This design was run with a modified .lib file in place of the original IHP SG13G2 PDK's. Gate delays, capacitances and power were changed (see the excerpt below), so these are not the results of the original IHP SG13G2. The PDK's .lef, .gds and wire RC files are unchanged.

===== src/rtl/first_nios2_system_sysid_arbiter.sv =====
// Round-robin read arbiter between the CPU and JTAG masters for the sysid control slave.
// Optional response cache enabled by defining SYSID_ARB_CACHE_EN.
module first_nios2_system_sysid_arbiter #(
    parameter int unsigned DATA_W = 32
) (
    input  logic              clock,
    input  logic              reset,
    input  logic              m0_read,
    input  logic              m0_address,
    output logic              m0_waitrequest,
    output logic [DATA_W-1:0] m0_readdata,
    output logic              m0_readdatavalid,
    input  logic              m1_read,
    input  logic              m1_address,
    output logic              m1_waitrequest,
    output logic [DATA_W-1:0] m1_readdata,
    output logic              m1_readdatavalid,
    output logic              sysid_address,
    input  logic [DATA_W-1:0] sysid_readdata
);

    typedef enum logic [1:0] {
        IDLE   = 2'd0,
        ACCESS = 2'd1,
        RESP   = 2'd2
    } state_t;

    state_t            state, state_next;
    logic              grant, grant_next;
    logic              addr, addr_next;
    logic              last_grant, last_grant_next;
    logic              req_any;
    logic              win;
    logic              win_addr;
    logic              hit;
    logic [DATA_W-1:0] hit_data;
    logic              load;
    logic [DATA_W-1:0] load_data;
    logic              accept0;
    logic              accept1;

    // Arbitration: on a tie the master other than the last one granted wins.
    always_comb begin
        req_any  = m0_read | m1_read;
        win      = (m0_read & m1_read) ? ~last_grant : m1_read;
        win_addr = win ? m1_address : m0_address;
    end

`ifdef SYSID_ARB_CACHE_EN
    logic [DATA_W-1:0] cache_data [2];
    logic [1:0]        cache_valid;

    always_ff @(posedge clock) begin
        if (reset) begin
            cache_valid <= 2'b00;
        end else if (state == ACCESS) begin
            cache_valid[addr] <= 1'b1;
        end
    end

    // Data needs no reset; the valid bits qualify it.
    always_ff @(posedge clock) begin
        if (state == ACCESS) begin
            cache_data[addr] <= sysid_readdata;
        end
    end

    assign hit      = cache_valid[win_addr];
    assign hit_data = cache_data[win_addr];
`else
    assign hit      = 1'b0;
    assign hit_data = '0;
`endif

    always_comb begin
        state_next      = state;
        grant_next      = grant;
        addr_next       = addr;
        last_grant_next = last_grant;
        load            = 1'b0;
        load_data       = sysid_readdata;
        accept0         = 1'b0;
        accept1         = 1'b0;
        sysid_address   = 1'b0;
        case (state)
            IDLE: begin
                if (req_any) begin
                    grant_next      = win;
                    addr_next       = win_addr;
                    last_grant_next = win;
                    if (hit) begin
                        state_next = RESP;
                        load       = 1'b1;
                        load_data  = hit_data;
                        accept0    = ~win;
                        accept1    = win;
                    end else begin
                        state_next = ACCESS;
                    end
                end
            end
            ACCESS: begin
                sysid_address = addr;
                load          = 1'b1;
                accept0       = ~grant;
                accept1       = grant;
                state_next    = RESP;
            end
            RESP: begin
                state_next = IDLE;
            end
            default: begin
                state_next = IDLE;
            end
        endcase
    end

    // While reset is held nothing is accepted, so waitrequest mirrors read.
    assign m0_waitrequest = m0_read & ~(accept0 & ~reset);
    assign m1_waitrequest = m1_read & ~(accept1 & ~reset);

    always_ff @(posedge clock) begin
        if (reset) begin
            state            <= IDLE;
            grant            <= 1'b0;
            addr             <= 1'b0;
            last_grant       <= 1'b1;
            m0_readdata      <= '0;
            m1_readdata      <= '0;
            m0_readdatavalid <= 1'b0;
            m1_readdatavalid <= 1'b0;
        end else begin
            state            <= state_next;
            grant            <= grant_next;
            addr             <= addr_next;
            last_grant       <= last_grant_next;
            m0_readdatavalid <= load & ~grant_next;
            m1_readdatavalid <= load & grant_next;
            if (load & ~grant_next) begin
                m0_readdata <= load_data;
            end
            if (load & grant_next) begin
                m1_readdata <= load_data;
            end
        end
    end

endmodule

===== config.mk =====
export PLATFORM = ihp-sg13g2
export DESIGN_NAME = first_nios2_system_sysid_arbiter
export DESIGN_NICKNAME = d
export VERILOG_FILES = /design/src/rtl/first_nios2_system_sysid_arbiter.sv
export SDC_FILE = /design/constraint.sdc
export NUM_CORES = 1
export LEC_CHECK = 0
export BUFFER_PORTS_ARGS = -buffer_cell sg13g2_buf_2
export CORE_ASPECT_RATIO = 1.25
export CORE_MARGIN = 20
export CORE_UTILIZATION = 45
export CTS_CLUSTER_DIAMETER = 200
export DETAILED_ROUTE_END_ITERATION = 8
export LIB_FILES = /design/modified/sg13g2_stdcell_typ_1p20V_25C.lib
export PLACE_DENSITY = 0.8
export SLEW_MARGIN = 20
export SYNTH_ARGS = -nofsm -noshare
export SYNTH_HDL_FRONTEND = slang
export SYNTH_SLANG_ARGS = --single-unit

===== constraint.sdc =====
create_clock -name clock -period 1.5 [get_ports clock]
set_clock_uncertainty 0.2 [all_clocks]
set_input_delay 0.15 -clock clock [delete_from_list [all_inputs] [get_ports clock]]
set_output_delay 0.15 -clock clock [all_outputs]
set_load 0.005 [all_outputs]

===== ihp-sg13g2_excerpts/config.mk =====
# From ihp-sg13g2/config.mk (excerpt)
# A value set with ?= is a default, which the design's own settings replace.
export DONT_USE_CELLS += \
sg13g2_lgcp_1 \
sg13g2_sighold \
sg13g2_slgcp_1 \
sg13g2_dfrbp_2
export IO_PLACER_V ?= Metal2
export IO_PLACER_H ?= Metal3
export CORE_MARGIN ?= 17.5
export PLACE_DENSITY ?= 0.65
export MIN_ROUTING_LAYER    ?= Metal2
export MAX_ROUTING_LAYER    ?= Metal5

===== ihp-sg13g2_excerpts/tech.lef =====
# From ihp-sg13g2/lef/sg13g2_tech.lef (excerpt)
LAYER Metal1
  TYPE ROUTING ;
  DIRECTION HORIZONTAL ;
  PITCH 0.42 ;
  WIDTH 0.16 ;
END Metal1
LAYER Metal2
  TYPE ROUTING ;
  DIRECTION VERTICAL ;
  PITCH 0.48 ;
  WIDTH 0.20 ;
END Metal2
LAYER Metal3
  TYPE ROUTING ;
  DIRECTION HORIZONTAL ;
  PITCH 0.42 ;
  WIDTH 0.20 ;
END Metal3
LAYER Metal4
  TYPE ROUTING ;
  DIRECTION VERTICAL ;
  PITCH 0.48 ;
  WIDTH 0.20 ;
END Metal4
LAYER Metal5
  TYPE ROUTING ;
  DIRECTION HORIZONTAL ;
  PITCH 0.42 ;
  WIDTH 0.20 ;
END Metal5
# From ihp-sg13g2/lef/sg13g2_stdcell.lef (excerpt)
SITE CoreSite
  CLASS CORE ;
  SIZE 0.48 BY 3.78 ;
END CoreSite

===== ihp-sg13g2_excerpts/setRC.tcl =====
# From ihp-sg13g2/setRC.tcl (excerpt)
# kohm/um and pF/um, for estimates until the routed wires are extracted.
set_layer_rc -layer Metal2 -resistance 2.53519E-03 -capacitance 1.69121E-04
set_layer_rc -layer Metal3 -resistance 1.54329E-03 -capacitance 1.82832E-04
set_layer_rc -layer Metal4 -resistance 6.31424E-04 -capacitance 1.66454E-04
set_layer_rc -layer Metal5 -resistance 6.84051E-04 -capacitance 8.57431E-05
set_wire_rc -signal -resistance 2.07259E-03 -capacitance 1.73072E-04
set_wire_rc -clock -resistance 2.48603E-03 -capacitance 1.44812E-04

===== ihp-sg13g2_excerpts/modified/cells.lib =====
/* modified .lib (not the original values) */
/* Excerpt of the modified library that the flow read. Cells: for some kinds of gate, the type with
   the most total area after synthesis (run 1). Some cells of the worst setup path after synthesis
   (run 1) are included. Some of that path's arcs have their delay table, with only the index points
   near the path's slews and loads. Further tables are examples, with their first few index points
   only. Other cells, attributes and tables are omitted. */
/* /design/modified/sg13g2_stdcell_typ_1p20V_25C.lib (modified) */
library (sg13g2_stdcell_typ_1p20V_25C) {
  delay_model : table_lookup;
  capacitive_load_unit (1,pf);
  leakage_power_unit : "1pW";
  time_unit : "1ns";
  voltage_unit : "1V";
  nom_voltage : 1.2;
  power_lut_template (POWER_7x7ds1) {
    variable_1 : input_transition_time;
    variable_2 : total_output_net_capacitance;
  }
  lu_table_template (TIMING_DELAY_7x7ds1) {
    variable_1 : input_net_transition;
    variable_2 : total_output_net_capacitance;
  }
  power_lut_template (passive_POWER_7x1ds1) {
    variable_1 : input_transition_time;
  }
  cell (sg13g2_a21oi_1) {
    area : 9.072;
    cell_leakage_power : 111.043;
    pin (Y) {
      direction : "output";
      function : "!((A1*A2)+B1)";
      timing () {
        related_pin : "A1";
        timing_sense : negative_unate;
        timing_type : combinational;
        cell_rise (TIMING_DELAY_7x7ds1) {
          index_1 ("0.0186, 0.0966, 0.174");
          index_2 ("0.001, 0.0234, 0.039");
          values ( \
            "0.0609833, 0.232314, 0.349357", \
            "0.0944421, 0.274511, 0.392105", \
            "0.112758, 0.309988, 0.429078" \
          );
        }
      }
      internal_power () {
        related_pin : "B1";
        rise_power (POWER_7x7ds1) {
          index_1 ("0.0186, 0.0966, 0.174");
          index_2 ("0.001, 0.0234");
          values ( \
            "0.00317488, 0.00380834", \
            "0.00309073, 0.00345601", \
            "0.00330875, 0.00334764" \
          );
        }
      }
    }
    pin (A1) {
      direction : "input";
      capacitance : 0.00289336;
    }
    pin (A2) {
      direction : "input";
      capacitance : 0.00292751;
    }
    pin (B1) {
      direction : "input";
      capacitance : 0.00276316;
    }
  }
  cell (sg13g2_and2_1) {
    area : 9.072;
    cell_leakage_power : 125.225;
    pin (X) {
      direction : "output";
      function : "(A*B)";
      timing () {
        related_pin : "A";
        timing_sense : positive_unate;
        timing_type : combinational;
        cell_rise (TIMING_DELAY_7x7ds1) {
          index_1 ("0.0186, 0.0966");
          index_2 ("0.001, 0.0234, 0.039");
          values ( \
            "0.0649715, 0.13238, 0.175209", \
            "0.0965175, 0.16488, 0.207635" \
          );
        }
      }
    }
    pin (A) {
      direction : "input";
      capacitance : 0.00320363;
    }
    pin (B) {
      direction : "input";
      capacitance : 0.00319551;
    }
  }
  cell (sg13g2_buf_16) {
    area : 45.36;
    cell_leakage_power : 1814.86;
    pin (X) {
      direction : "output";
      function : "A";
      timing () {
        related_pin : "A";
        timing_sense : positive_unate;
        timing_type : combinational;
        cell_rise (TIMING_DELAY_7x7ds1) {
          index_1 ("0.0186, 0.0966, 0.174, 0.3294");
          index_2 ("0.001, 0.3744");
          values ( \
            "0.0990662, 0.229997", \
            "0.16569, 0.298734", \
            "0.208906, 0.345518", \
            "0.271752, 0.415899" \
          );
        }
      }
    }
    pin (A) {
      direction : "input";
      capacitance : 0.0211419;
    }
  }
  cell (sg13g2_dfrbpq_1) {
    area : 48.9888;
    cell_leakage_power : 387.992;
    pin (Q) {
      direction : "output";
      function : "IQ";
      timing () {
        related_pin : "CLK";
        timing_sense : non_unate;
        timing_type : rising_edge;
        cell_rise (TIMING_DELAY_7x7ds1) {
          index_1 ("0.0186, 0.0966");
          index_2 ("0.001, 0.0234, 0.039");
          values ( \
            "0.218837, 0.310178, 0.370821", \
            "0.271436, 0.363583, 0.424388" \
          );
        }
      }
    }
    pin (CLK) {
      direction : "input";
      capacitance : 0.00279738;
      internal_power () {
        rise_power (passive_POWER_7x1ds1) {
          index_1 ("0.0186, 0.0966");
          values ( \
            "0.0100526, 0.00970106" \
          );
        }
      }
    }
    pin (D) {
      direction : "input";
      capacitance : 0.00143382;
    }
    pin (RESET_B) {
      direction : "input";
      capacitance : 0.00513753;
    }
    ff (IQ,IQN) {
      clear : "RESET_B'";
      clocked_on : "CLK";
      next_state : "D";
    }
  }
  cell (sg13g2_inv_1) {
    area : 5.4432;
    cell_leakage_power : 49.1425;
    pin (Y) {
      direction : "output";
      function : "!(A)";
      timing () {
        related_pin : "A";
        timing_sense : negative_unate;
        timing_type : combinational;
        cell_rise (TIMING_DELAY_7x7ds1) {
          index_1 ("0.0186, 0.0966");
          index_2 ("0.001, 0.0234");
          values ( \
            "0.0331092, 0.136684", \
            "0.0641318, 0.20508" \
          );
        }
      }
    }
    pin (A) {
      direction : "input";
      capacitance : 0.00338359;
    }
  }
  cell (sg13g2_nand3_1) {
    area : 9.072;
    pin (Y) {
      direction : "output";
      function : "!(A*B*C)";
      timing () {
        related_pin : "C";
        timing_sense : negative_unate;
        timing_type : combinational;
        cell_fall (TIMING_DELAY_7x7ds1) {
          index_1 ("0.0186, 0.0966, 0.174");
          index_2 ("0.001, 0.0234");
          values ( \
            "0.0902987, 0.304171", \
            "0.130971, 0.353546", \
            "0.157825, 0.395289" \
          );
        }
      }
    }
    pin (A) {
      direction : "input";
      capacitance : 0.00296616;
    }
    pin (B) {
      direction : "input";
      capacitance : 0.00309977;
    }
    pin (C) {
      direction : "input";
      capacitance : 0.00306855;
    }
  }
  cell (sg13g2_nand3b_1) {
    area : 12.7008;
    cell_leakage_power : 150.667;
    pin (Y) {
      direction : "output";
      function : "!(!A_N*B*C)";
      internal_power () {
        related_pin : "C";
        rise_power (POWER_7x7ds1) {
          index_1 ("0.0186, 0.0966, 0.174");
          index_2 ("0.001, 0.0234, 0.039");
          values ( \
            "0.00340846, 0.00343218, 0.00338252", \
            "0.00312353, 0.00328745, 0.00326363", \
            "0.00321519, 0.00320523, 0.00324906" \
          );
        }
      }
    }
    pin (A_N) {
      direction : "input";
      capacitance : 0.00228924;
    }
    pin (B) {
      direction : "input";
      capacitance : 0.00306228;
    }
    pin (C) {
      direction : "input";
      capacitance : 0.00307954;
    }
  }
  cell (sg13g2_nor2_1) {
    area : 7.2576;
    cell_leakage_power : 69.6557;
    pin (Y) {
      direction : "output";
      function : "!(A+B)";
    }
    pin (A) {
      direction : "input";
      capacitance : 0.00361841;
    }
    pin (B) {
      direction : "input";
      capacitance : 0.00347368;
    }
  }
  cell (sg13g2_nor2b_2) {
    area : 12.7008;
    pin (Y) {
      direction : "output";
      function : "!(A+!B_N)";
      timing () {
        related_pin : "B_N";
        timing_sense : positive_unate;
        timing_type : combinational;
        cell_rise (TIMING_DELAY_7x7ds1) {
          index_1 ("0.0186, 0.0966, 0.174");
          index_2 ("0.001, 0.0468");
          values ( \
            "0.122549, 0.333812", \
            "0.181871, 0.393318", \
            "0.221255, 0.433939" \
          );
        }
      }
    }
    pin (A) {
      direction : "input";
      capacitance : 0.00674926;
    }
    pin (B_N) {
      direction : "input";
      capacitance : 0.00318976;
    }
  }
  cell (sg13g2_o21ai_1) {
    area : 9.072;
    cell_leakage_power : 149.435;
    pin (Y) {
      direction : "output";
      function : "!((A1+A2)*B1)";
      timing () {
        related_pin : "A1";
        timing_sense : negative_unate;
        timing_type : combinational;
        cell_rise (TIMING_DELAY_7x7ds1) {
          index_1 ("0.0186, 0.0966, 0.174");
          index_2 ("0.001, 0.0234");
          values ( \
            "0.0661731, 0.221391", \
            "0.0943948, 0.253472", \
            "0.112745, 0.280927" \
          );
        }
      }
    }
    pin (A1) {
      direction : "input";
      capacitance : 0.00451788;
    }
    pin (A2) {
      direction : "input";
      capacitance : 0.0044764;
    }
    pin (B1) {
      direction : "input";
      capacitance : 0.0043009;
    }
  }
  cell (sg13g2_or2_2) {
    area : 10.8864;
    cell_leakage_power : 206.786;
    pin (X) {
      direction : "output";
      function : "(A+B)";
      timing () {
        related_pin : "A";
        timing_sense : positive_unate;
        timing_type : combinational;
        cell_rise (TIMING_DELAY_7x7ds1) {
          index_1 ("0.0186, 0.0966, 0.174");
          index_2 ("0.001, 0.0468");
          values ( \
            "0.070572, 0.146478", \
            "0.114609, 0.19133", \
            "0.144692, 0.223684" \
          );
        }
      }
    }
    pin (A) {
      direction : "input";
      capacitance : 0.00221048;
    }
    pin (B) {
      direction : "input";
      capacitance : 0.00205527;
    }
  }
  cell (sg13g2_tiehi) {
    area : 7.2576;
    cell_leakage_power : 47.0335;
    pin (L_HI) {
      direction : "output";
      function : "1";
    }
  }
}

# results with the modified .lib
Word-level counts from Yosys, hierarchy flattened
Cells that the tools add are included.
Word-level totals
  register bits after elaboration: 71
  RAM bits: 0
  ROM bits: 0
  logic and storage cells: 36
  output and inout bits: 69
  bits in latches: 0
  memories kept: 0
  input port bits: 38
Cells by class
  eq/ne operators: 2
  multiply operators: 0
  order comparisons: 0
  multiplexer cells: 10
  shift operators: 0
  reduce and logical (&&, ||, !) cells: 2
  add/sub/neg operators: 0
  bitwise logic cells: 14
  divide/modulo/power cells: 0
Operator list (count)
  2-to-1 mux 1 bit: 8
  bitwise AND 1 bit: 7
  NOT 1 bit: 6
  one-hot mux 2 bit (2 select lines): 1
  equality test 2 x 1 -> 1 bit, second input constant: 1
  zero test 2 bit: 1
  2-to-1 mux 2 bit: 1
  != test 2 bit, second input constant: 1
  AND reduction 2 bit: 1
  OR 1 bit: 1

Logic depth before layout (Yosys ltp)
Gate-level depths: netlist (run 1).
  depth after elaboration: 6
  depth in mapped cells: 5
  gate-level depth less buffers: 3

Least setup slack after synthesis (run 1)
No wires, ideal clock.
  path kind: flip-flop to flip-flop
  start: reg state[0]
  end: reg m1_readdata[3]
  setup slack: -89 ps
  buffers on the path: 2
  arrival time: 1199 ps
  clock period less this slack: 1589 ps
  cell stages (with the launch flop): 6
  library setup time: 191 ps
  required time: 1109 ps
  cell sequence: dfrbpq_1 nor2b_2 buf_16 buf_16 nand3_1 a21oi_1
On the way
  cells in the longest elaborated chain, start to end: 3
  elaborated cells between the ends (all ways): 5
  classes of those cells: eq/ne (1); mux (2); bitwise (1); reduce/logical (1)
Ends and longest elaborated chain
  start: declaration: line 28  | state_t state, state_next;
  start signal: assignment: line 133  | state <= state_next;
  equality test 2 x 1 -> 1 bit or zero test 2 bit (tied branches): line 85  | case (state)
  2-to-1 mux 1 bit, on equally long branches
  bitwise AND 1 bit (*): line 142  | if (load & grant_next) begin
  end signal: assignment: line 143  | m1_readdata <= load_data;
  end: declaration: line 16  | output logic [DATA_W-1:0] m1_readdata,
Mark *: on every way between the ends. The rest lies on a longest branch, timed or not.
A chain may end at the register's enable or synchronous reset.

Worst setup path in the final report (run 1)
  start: reg grant
  end: out m0_waitrequest
On the way
  cells in the longest elaborated chain, start to end: 5
Ends and longest elaborated chain
  start: declaration: line 29  | logic grant, grant_next;
  start signal: assignment: line 134  | grant <= grant_next;
  NOT 1 bit: line 105  | accept0 = ~grant;
  2-to-1 mux 1 bit
  bitwise AND 1 bit: line 119  | assign m0_waitrequest = m0_read & ~(accept0 & ~reset);
  NOT 1 bit: line 119
  bitwise AND 1 bit: line 119
  end: declaration: line 10  | output logic m0_waitrequest,
No other way between the ends.

The excerpt's cells in the synthesized netlist (run 1)
Instances and area
  dfrbpq_1: count 71, area 3478.2 um^2
  a21oi_1: count 67, area 607.8 um^2
  nand3b_1: count 33, area 419.1 um^2
  buf_16: count 7, area 317.5 um^2
  o21ai_1: count 35, area 317.5 um^2
  nand3_1: count 33, area 299.4 um^2
  nor2_1: count 6, area 43.5 um^2
  and2_1: count 3, area 27.2 um^2
  inv_1: count 3, area 16.3 um^2
  nor2b_2: count 1, area 12.7 um^2
  or2_2: count 1, area 10.9 um^2
  tiehi: count 1, area 7.3 um^2
  types not in the excerpt (9): count 65, area 598.8 um^2
  total: count 326, area 6156.3 um^2

Cell delays on the worst setup path before layout (run 1)
No wires, ideal clock.
Start of the path
  path kind: flip-flop to flip-flop
  launch clock arrival: 0.0000 ns
Arc by arc
  dfrbpq_1: timing arc CLK -> Q, transitions rise -> rise, slew at the input 0.0000 ns, load 0.0153 pF, cell delay 0.2646 ns, output arrival 0.2646 ns
  nor2b_2: timing arc B_N -> Y, transitions rise -> rise, slew at the input 0.1009 ns, load 0.0215 pF, cell delay 0.2787 ns, output arrival 0.5433 ns
  buf_16: timing arc A -> X, transitions rise -> rise, slew at the input 0.1766 ns, load 0.1418 pF, cell delay 0.2615 ns, output arrival 0.8048 ns
  buf_16: timing arc A -> X, transitions rise -> rise, slew at the input 0.0963 ns, load 0.0319 pF, cell delay 0.1764 ns, output arrival 0.9812 ns
  nand3_1: timing arc C -> Y, transitions rise -> fall, slew at the input 0.0451 ns, load 0.0029 pF, cell delay 0.1227 ns, output arrival 1.1040 ns
  a21oi_1: timing arc A1 -> Y, transitions fall -> rise, slew at the input 0.0894 ns, load 0.0014 pF, cell delay 0.0947 ns, output arrival 1.1987 ns
At the end point
  arrival time: 1.1987 ns
  required time: 1.1093 ns
  setup slack: -0.0894 ns

# results with the modified .lib
==> results of run 1 <==
worst max-delay path: stages (launching register included):
cell and delay, ps:
dfrbpq_1 360, buf_2 300, nor3_2 250, nor2_1 110
buf_2 170
worst min path at each step:
stage / start / to / slack, ps / cells past startpoint
4_1_cts: reset / m0_readdatavalid / -370 / 2
6_report: reset / state[0] / -340 / 2
2_1_floorplan: m0_address / addr / 100 / 2
3_3_place_gp: m0_readdata[0] / m0_readdata[0] / 210 / 2
5_1_grt: reset / m0_readdatavalid / -380 / 2
3_5_place_dp: m0_readdata[27] / m0_readdata[27] / 210 / 2
registers in the layout, indices dropped and copies added, names as in the netlist:
| register | count |
|---|---|
| m0_readdata | 32 |
| m1_readdata | 32 |
| state | 2 |
| addr | 1 |
| grant | 1 |
| last_grant | 1 |
| m0_readdatavalid | 1 |
| m1_readdatavalid | 1 |
synthesized netlist by cell type:
cell type  count  area, sq um
nor2b_2        1         12.7
tiehi          1         7.26
buf_2          5         45.4
a221oi_1       2         29.0
nand2b_1       2         18.1
o21ai_1       35          318
dfrbpq_1      71         3480
inv_1          3         16.3
nor2_1         6         43.5
buf_16         7          318
nand2_1       34          247
nand3_1       33          299
nand3b_1      33          419
or2_2          1         10.9
buf_1          8         58.1
and2_1         3         27.2
nor2b_1        1         9.07
buf_8          1         23.6
a21oi_1       67          608
buf_4         11          160
nor3_1         1         9.07
timing repair:
item                       CTS  global route
hold endpoints to repair    71             4
resized for setup           64            39
setup endpoints to repair  134           139
pin swaps                    4             7
setup buffers               53            26
logic make-up (layout without fill, tap and decap cells):
logic type / after synthesis / after routing / synth area share (%)
buf+inv: 35 / 327 / 10.1
other cells: 1 / 71 / 0.118
compound gates: 104 / 104 / 15.5
simple gates: 115 / 115 / 17.8
flops: 71 / 71 / 56.5
final cells by class:
type | instances | area (sq um) | share of cell area [%]
tie cells | 71 | 515 | 5.09
flip-flops and latches | 71 | 3550 | 35.1
multi-input cells | 219 | 2080 | 20.6
clock buffers | 32 | 501 | 4.94
repair buffers | 292 | 3460 | 34.2
inverters | 3 | 16.3 | 0.161
stage by stage:
step	power [mW]	hold WS (ps)	TNS, ps	instance area [sq um]	std cells
after detailed placement	2.96	210	-12680	7780	538
after global placement	2.95	206	-9850	7780	538
after floorplan	2.79	104	-2060	6670	396
final	5.00	-342	-33010	10100	688
after CTS	4.92	-368	-27300	9740	664
after global routing	5.16	-381	-45670	10100	688
power breakdown:
part,total [mW],internal [mW],switching [mW]
sequential,2.44,2.40,0.0326
combinational,0.776,0.478,0.298
clock,1.78,1.18,0.600
total,5.00,4.06,0.930
layer usage:
layer | global-route usage (%) | part of all wire [%]
Metal2 | 26.8 | 59
Metal3 | 11.7 | 35
Metal4 | 0.0956 | 6.1
Metal5 | 0 | 0.036
==> results by stage, run 1 <==
Run status:
- The run finished, with violations left.
- The final reports fail on hold timing, fanout limit, setup timing.

Global routing:
- The via count of the first global-routing pass was 3,601.
- Global routing used 9.12% of the available tracks.
- Entering global routing, the biggest net connects 17 pins.
- The number of antenna violations at the first check in global routing is 0.
- The wire length of the first global-routing pass is between 20,000 and 30,000 microns.
- The global route total overflow is 0.

Finish:
- The top cell types in the final layout, fill and taps aside, are buf_2, buf_1, tiehi.
- The number of fill cells in the layout is approximately 500.
- The utilization after layout is 78.0%.
- The library cell used most frequently in the layout, excluding fill and tap cells, is buf_2.
- The antenna diode instance count is 0.
- The growth of design area from synthesis to finish is 64.6%.
- The final layout contains 713 nets.
- The proportion of layout cells with a drive suffix above 1 is 32.6%.

Floorplan:
- The initial utilization of the core area, before any placement, comes to 47.4%.
- Row generation in the floorplan step produced 33 rows.
- The floorplan step set the die height to 171 microns.
- The area of the core region is 13,000 sq um.
- For this floorplan the total number of well-tap instances is 0.
- From left edge to right edge, the die measures 145 microns.
- The overall die area is 24,700 sq um.
- In this run the count of I/O pins placed on the die edge is between 100 and 150.

Job:
- The number of violations of the max-capacitance limit is 0.

Critical path:
- The worst setup path is captured at an output port.
- The critical path ends at m0_waitrequest.
- The critical path is of the flip-flop to output port type.
- The endpoint required time on the critical path is 1150 ps.
- The most critical setup path has its startpoint at grant.
- The number of cells traversed by the worst register-to-register path is 7.
- The startpoint of the worst register-to-register path is state[1].
- In this run the worst path has a maximum fanout of 6.
- The startpoint kind of the worst setup timing path is a flip-flop.
- The worst register-to-register path ends at m1_readdata[2].
- The setup slack on the worst flop-to-flop path is -570 ps.
- Data arrives at the worst endpoint at 1890 ps.

Clock tree:
- The maximum number of buffers from clock root to sink is 2.
- The later pin in the worst-skew pair is clocked with a latency of around 700 ps.
- The number of buffers added to fix hold violations after cts is 41.
- The clock slew at the register clock pins of the worst setup and hold paths is 80 ps.
- The clock tree root buffer cell is buf_4.
- The tree built by TritonCTS fans out to 71 sinks.
- In this run, CTS created clock tree buffers numbering 17.
- TritonCTS built the clock tree.
- The number of H-tree levels is 4.

STA:
- The maximum achievable frequency is 0.447 GHz.
- Setup repair after global routing could not meet its margin everywhere.
- In this run the tightest slew margin relative to its limit is a little over four fifths.
- The final-report hold violation count is 4.
- The max-fanout violation count was 1.
- In the finished design, the share of the clock period the worst path needs comes to 149%.
- Counting I/O delays and the setup requirement, the final critical path takes 2240 ps.
- At the pin with the least slew margin, the transition time is 385 ps.
- Final hold analysis gives a worst-case slack of -342 ps.
- The final setup violation count is 88.
- The least setup slack across all paths after layout is -735 ps.
- The final-report max-slew violation count is 0.

Route:
- Dividing the detail-routed wire length by the instance count gives between 20 and 25 microns.
- The pre-antenna-repair detailed-routing pass consisted of 4 iterations.
- The detail route stage leaves a number of antenna-violating nets equal to 0.
- The routed length on Metal2 is 9880 microns.
- The Metal3 wire length is 5960 microns.
- Wire segments on Metal4 add up to 1030 microns in the final route.
- After detailed routing, the number of remaining DRC violations is 0.
- The iteration-0 DRC count of the detailed router is 215.
- The count of vias placed by the detailed router is 3,657.
- In the routed layout, each cell is associated on average with a via count of about 5.3.
- The post-detailed-routing wire length is 16,900 microns.

Power:
- The standby leakage power is 278 nW.
- The peak supply drop is roughly 0.0095 V.
- Dividing total power by cell area gives a power density of a little under 500 nW/um^2.

Placed design:
- Routability-driven placement finished with a final weighted congestion of 0.531.
- The worst slack after detailed placement is -284 ps.
- The total of buffers placed on input and output ports is 106.
- Detailed placement finished with a half-perimeter wire length of 10,800 microns.

Yosys:
- After synthesis, the mean cell area works out to 18.9 sq um.
- The cell area that synthesis handed to floorplanning was about 6200 sq um.
- For this run, the number of Yosys warnings is 1.
- The sequential share of the synthesized area is 56.5%.
- The synthesized netlist contains 21 unique library cells.
- Synthesis inferred 71 register bits.
- The count of mapped cells out of synthesis is roughly 330.

Worst hold path:
- The path class of the tightest hold or removal check is primary input to flip-flop.
No activity file was read; power rests on OpenSTA's default activity.
==> run 2, diff against run 1 <==
--- a/config.mk
+++ b/config.mk
@@ -5,7 +5,7 @@
 export SDC_FILE = /design/constraint.sdc
 export NUM_CORES = 1
 export LEC_CHECK = 0
-export BUFFER_PORTS_ARGS = -buffer_cell sg13g2_buf_2
+export BUFFER_PORTS_ARGS = -buffer_cell sg13g2_buf_4
 export CORE_ASPECT_RATIO = 1.25
 export CORE_MARGIN = 20
 export CORE_UTILIZATION = 45
==> constraint.sdc (replaced) <==
create_clock -name clock -period 1.5 [get_ports clock]
set_clock_uncertainty 0.2 [all_clocks]
set_input_delay 0.075 -clock clock [delete_from_list [all_inputs] [get_ports clock]]
set_output_delay 0.075 -clock clock [all_outputs]
set_load 0.005 [all_outputs]
# results with the modified .lib
==> run 2 against run 1 <==
The flow still finishes with violations (hold timing, fanout limit, setup timing). Power rose by 2.5%. Sequential power barely moved. Cell count fell by 2.9%. Worst setup slack improved by 63 ps. Sequential share of layout area fell by 2.7 points. Via count rose by 1.5%. Register-to-register slack got worse by 90 ps. Highest routed layer is now Metal4. Maximum frequency rose by 2.9%. Routed wire length rose by 6.5%. Clock power barely moved.
==> results by stage, run 2 (synthesized netlist as in run 1, its figures left out) <==
Run status:
- Result of the run: finished with violations (unchanged).
- Violated checks: hold timing, fanout limit, setup timing (unchanged).

Clock tree:
- The TritonCTS clock tree is built (unchanged).
- The later-pin clock latency in the skew report is 700 ps (was 690 ps).
- The number of sinks handled by clock tree synthesis is 71 (unchanged).
- The maximum number of buffers from clock root to sink is 2 (unchanged).
- The number of buffers added to fix hold violations after cts was 42 (was 41).
- The clock tree root buffer cell is buf_4 (unchanged).
- The clock slew at the register clock pins of the worst setup and hold paths is 80 ps (about the same).
- The number of H-tree levels is 4 (unchanged).
- The total clock buffers created by CTS came to 17 (unchanged).

Route:
- The number of detailed-routing iterations run before antenna repair came to 4 (unchanged).
- The average wire per cell in the routed design is 26.9 microns (was 24.5 microns).
- The post-detailed-routing wire length is 18,000 microns (was 16,900 microns).
- The post-detailed-route via-to-cell ratio is 5.56 (was 5.32).
- The DRC violation count after routing is 0 (unchanged).
- The count of vias placed by the detailed router is 3,711 (was 3,657).
- The routed length on Metal2 came to 10,600 microns (was 9880 microns).
- The number of nets with antenna violations after detailed routing is 0 (unchanged).
- The Metal3 wire length is 6180 microns (was 5960 microns).
- The routed wire length on Metal4 is 1170 microns (was 1030 microns).
- The iteration-0 DRC count of the detailed router is 266 (was 215).

STA:
- The maximum achievable frequency is 0.460 GHz (was 0.447 GHz).
- The share of the clock period used by the worst path after layout came to 145% (was 149%).
- The post-route minimum period is 2170 ps (was 2240 ps).
- The max-fanout violation count came to 1 (unchanged).
- The headroom to the max-slew limit was 83.1% (was 84.6%).
- The final-report hold violation count is 3 (was 4).
- The least setup slack across all paths after layout is -673 ps (was -735 ps).
- The final setup violation count is 71 (was 88).
- Setup repair after global routing missed its margin: yes (unchanged).
- The final-report max-slew violation count is 0 (unchanged).
- The minimum hold slack was -476 ps (was -342 ps).
- The transition time at the pin with the least slew margin was 425 ps (was 385 ps).

Global routing:
- The via count of the first global-routing pass was 3,456 (was 3,601).
- The number of antenna violations at the first check in global routing is 0 (unchanged).
- The largest net degree at the start of global routing is 17 (unchanged).
- The global route total overflow was 0 (unchanged).
- The total routing usage reported by global routing is 8.81% (was 9.12%).
- The wire length of the first global-routing pass is 24,200 microns (was 25,100 microns).

Finish:
- Largest registers in the final layout: m0_readdata (32), m1_readdata (32), state (2) (unchanged).
- The proportion of layout cells with a drive suffix above 1 is 37.6% (was 32.6%).
- The growth of design area from synthesis to finish is 80.9% (was 64.6%).
- The commonest non-fill, non-tap cell in the layout is buf_8 (was buf_2).
- The non-filler instance count after layout came to 668 (was 688).
- Commonest cells after routing, fill and taps aside: buf_8, buf_1, tiehi (was buf_2, buf_1, tiehi).
- The number of nets in the finished design is 693 (was 713).
- The antenna diode instance count is 0 (unchanged).
- The final instance area is 11,100 sq um (was 10,100 sq um).

Power:
- The power density over cell area is 460 nW/um^2 (was 493 nW/um^2).
- The standby leakage power came to 287 nW (was 278 nW).
- The peak supply drop is 0.00672 V (was 0.00951 V).

Critical path:
- The arrival time of data at the critical path endpoint is 1900 ps (was 1890 ps).
- The number of cells traversed by the worst register-to-register path is 7 (unchanged).
- The startpoint kind of the worst setup timing path is a flip-flop (unchanged).
- The path type of the worst setup path is flip-flop to output port (unchanged).
- The setup slack on the worst flop-to-flop path is -660 ps (was -570 ps).
- The type of element capturing the critical path is an output port (unchanged).
- The critical-path maximum fanout came to 3 (was 6).
- The endpoint required time on the critical path is 1220 ps (was 1150 ps).

Worst hold path:
- The classification of the worst-slack hold path was primary input to flip-flop (unchanged).
- The number of cells on the worst hold path is 2 (unchanged).

Floorplan:
- The vertical die dimension is 171 microns (unchanged).
- The width of the chip was 145 microns (unchanged).
- The starting density of the core came to 47.4% (unchanged).
- The number of well taps is 0 (unchanged).
- The row count was 33 (unchanged).
- The I/O pin count is 107 (unchanged).
- The overall die area is 24,700 sq um (unchanged).
- The area of the core region is 13,000 sq um (unchanged).

Placed design:
- The sum of net half-perimeters after detailed placement is 11,500 microns (was 10,800 microns).
- The number of instances in the placed design is 540 (was 538).
- The cell area after placement was 8340 sq um (was 7780 sq um).
- The worst slack after detailed placement is -412 ps (was -284 ps).
- The final weighted congestion in routability-driven placement is 0.534 (was 0.531).
- The total of buffers placed on input and output ports came to 106 (unchanged).

Job:
- The number of violations of the max-capacitance limit was 0 (unchanged).
run 2: cell count changes in the layout (fill, tap and decap cells not counted), sizes merged:
cell and delta:
buf -21, dlygate4sd3 +1
run 2: worst max-delay path: stages (launching register included):
cell and delay (ps):
dfrbpq_2 280, nand2b_2 230, buf_8 220, nor3_2 170, nor2_1 120, buf_4 180
run 2: what timing repair did:
item,4_1_cts,5_1_grt
gates cloned,0,0
pin swaps,3,7
setup endpoints to repair,108,139
setup buffers,6,49
gates resized for setup,71,112
hold endpoints to repair,71,3
run 2: path summary, 6_finish.rpt:
| path | endpoint | startpoint |
|---|---|---|
| setup reg to reg | m1_readdata[23] | state[1] |
| setup / recovery | m0_waitrequest | state[1] |
| hold / removal | m0_readdatavalid | reset |
| hold reg to reg | m0_readdata[14] | m0_readdata[14] |
run 2: area by class of cell:
class	instances	area (sq um)
multi-input combinational	219	2090
sequential	71	3600
clock buffer	32	501
timing repair buffer	272	4410
inverter	3	16.3
tie	71	515
fill	384	1860
run 2: stage by stage:
stage	power [mW]	setup TNS, ps	util [%]
2_1_floorplan	2.79	-2060	-
3_3_place_gp	3.01	-7060	64.2
3_5_place_dp	3.03	-11270	64.2
4_1_cts	4.94	-25530	76.7
5_1_grt	5.28	-44490	85.7
6_report	5.12	-37620	85.7
run 2: routing by layer:
metal / part of all wire, % / vias up / GRT usage [%]
Metal1: - / 1809 / -
Metal2: 59 / 1725 / 25.9
Metal3: 34 / 177 / 11.0
Metal4: 6.5 / 0 / 0.574
Metal5: 0 / - / 0
run 2: report_power, final:
group | switching (mW) | total, mW | internal, mW
registers | 0.0502 | 2.46 | 2.41
clock network | 0.588 | 1.77 | 1.18
logic | 0.303 | 0.884 | 0.581
total | 0.941 | 5.12 | 4.18
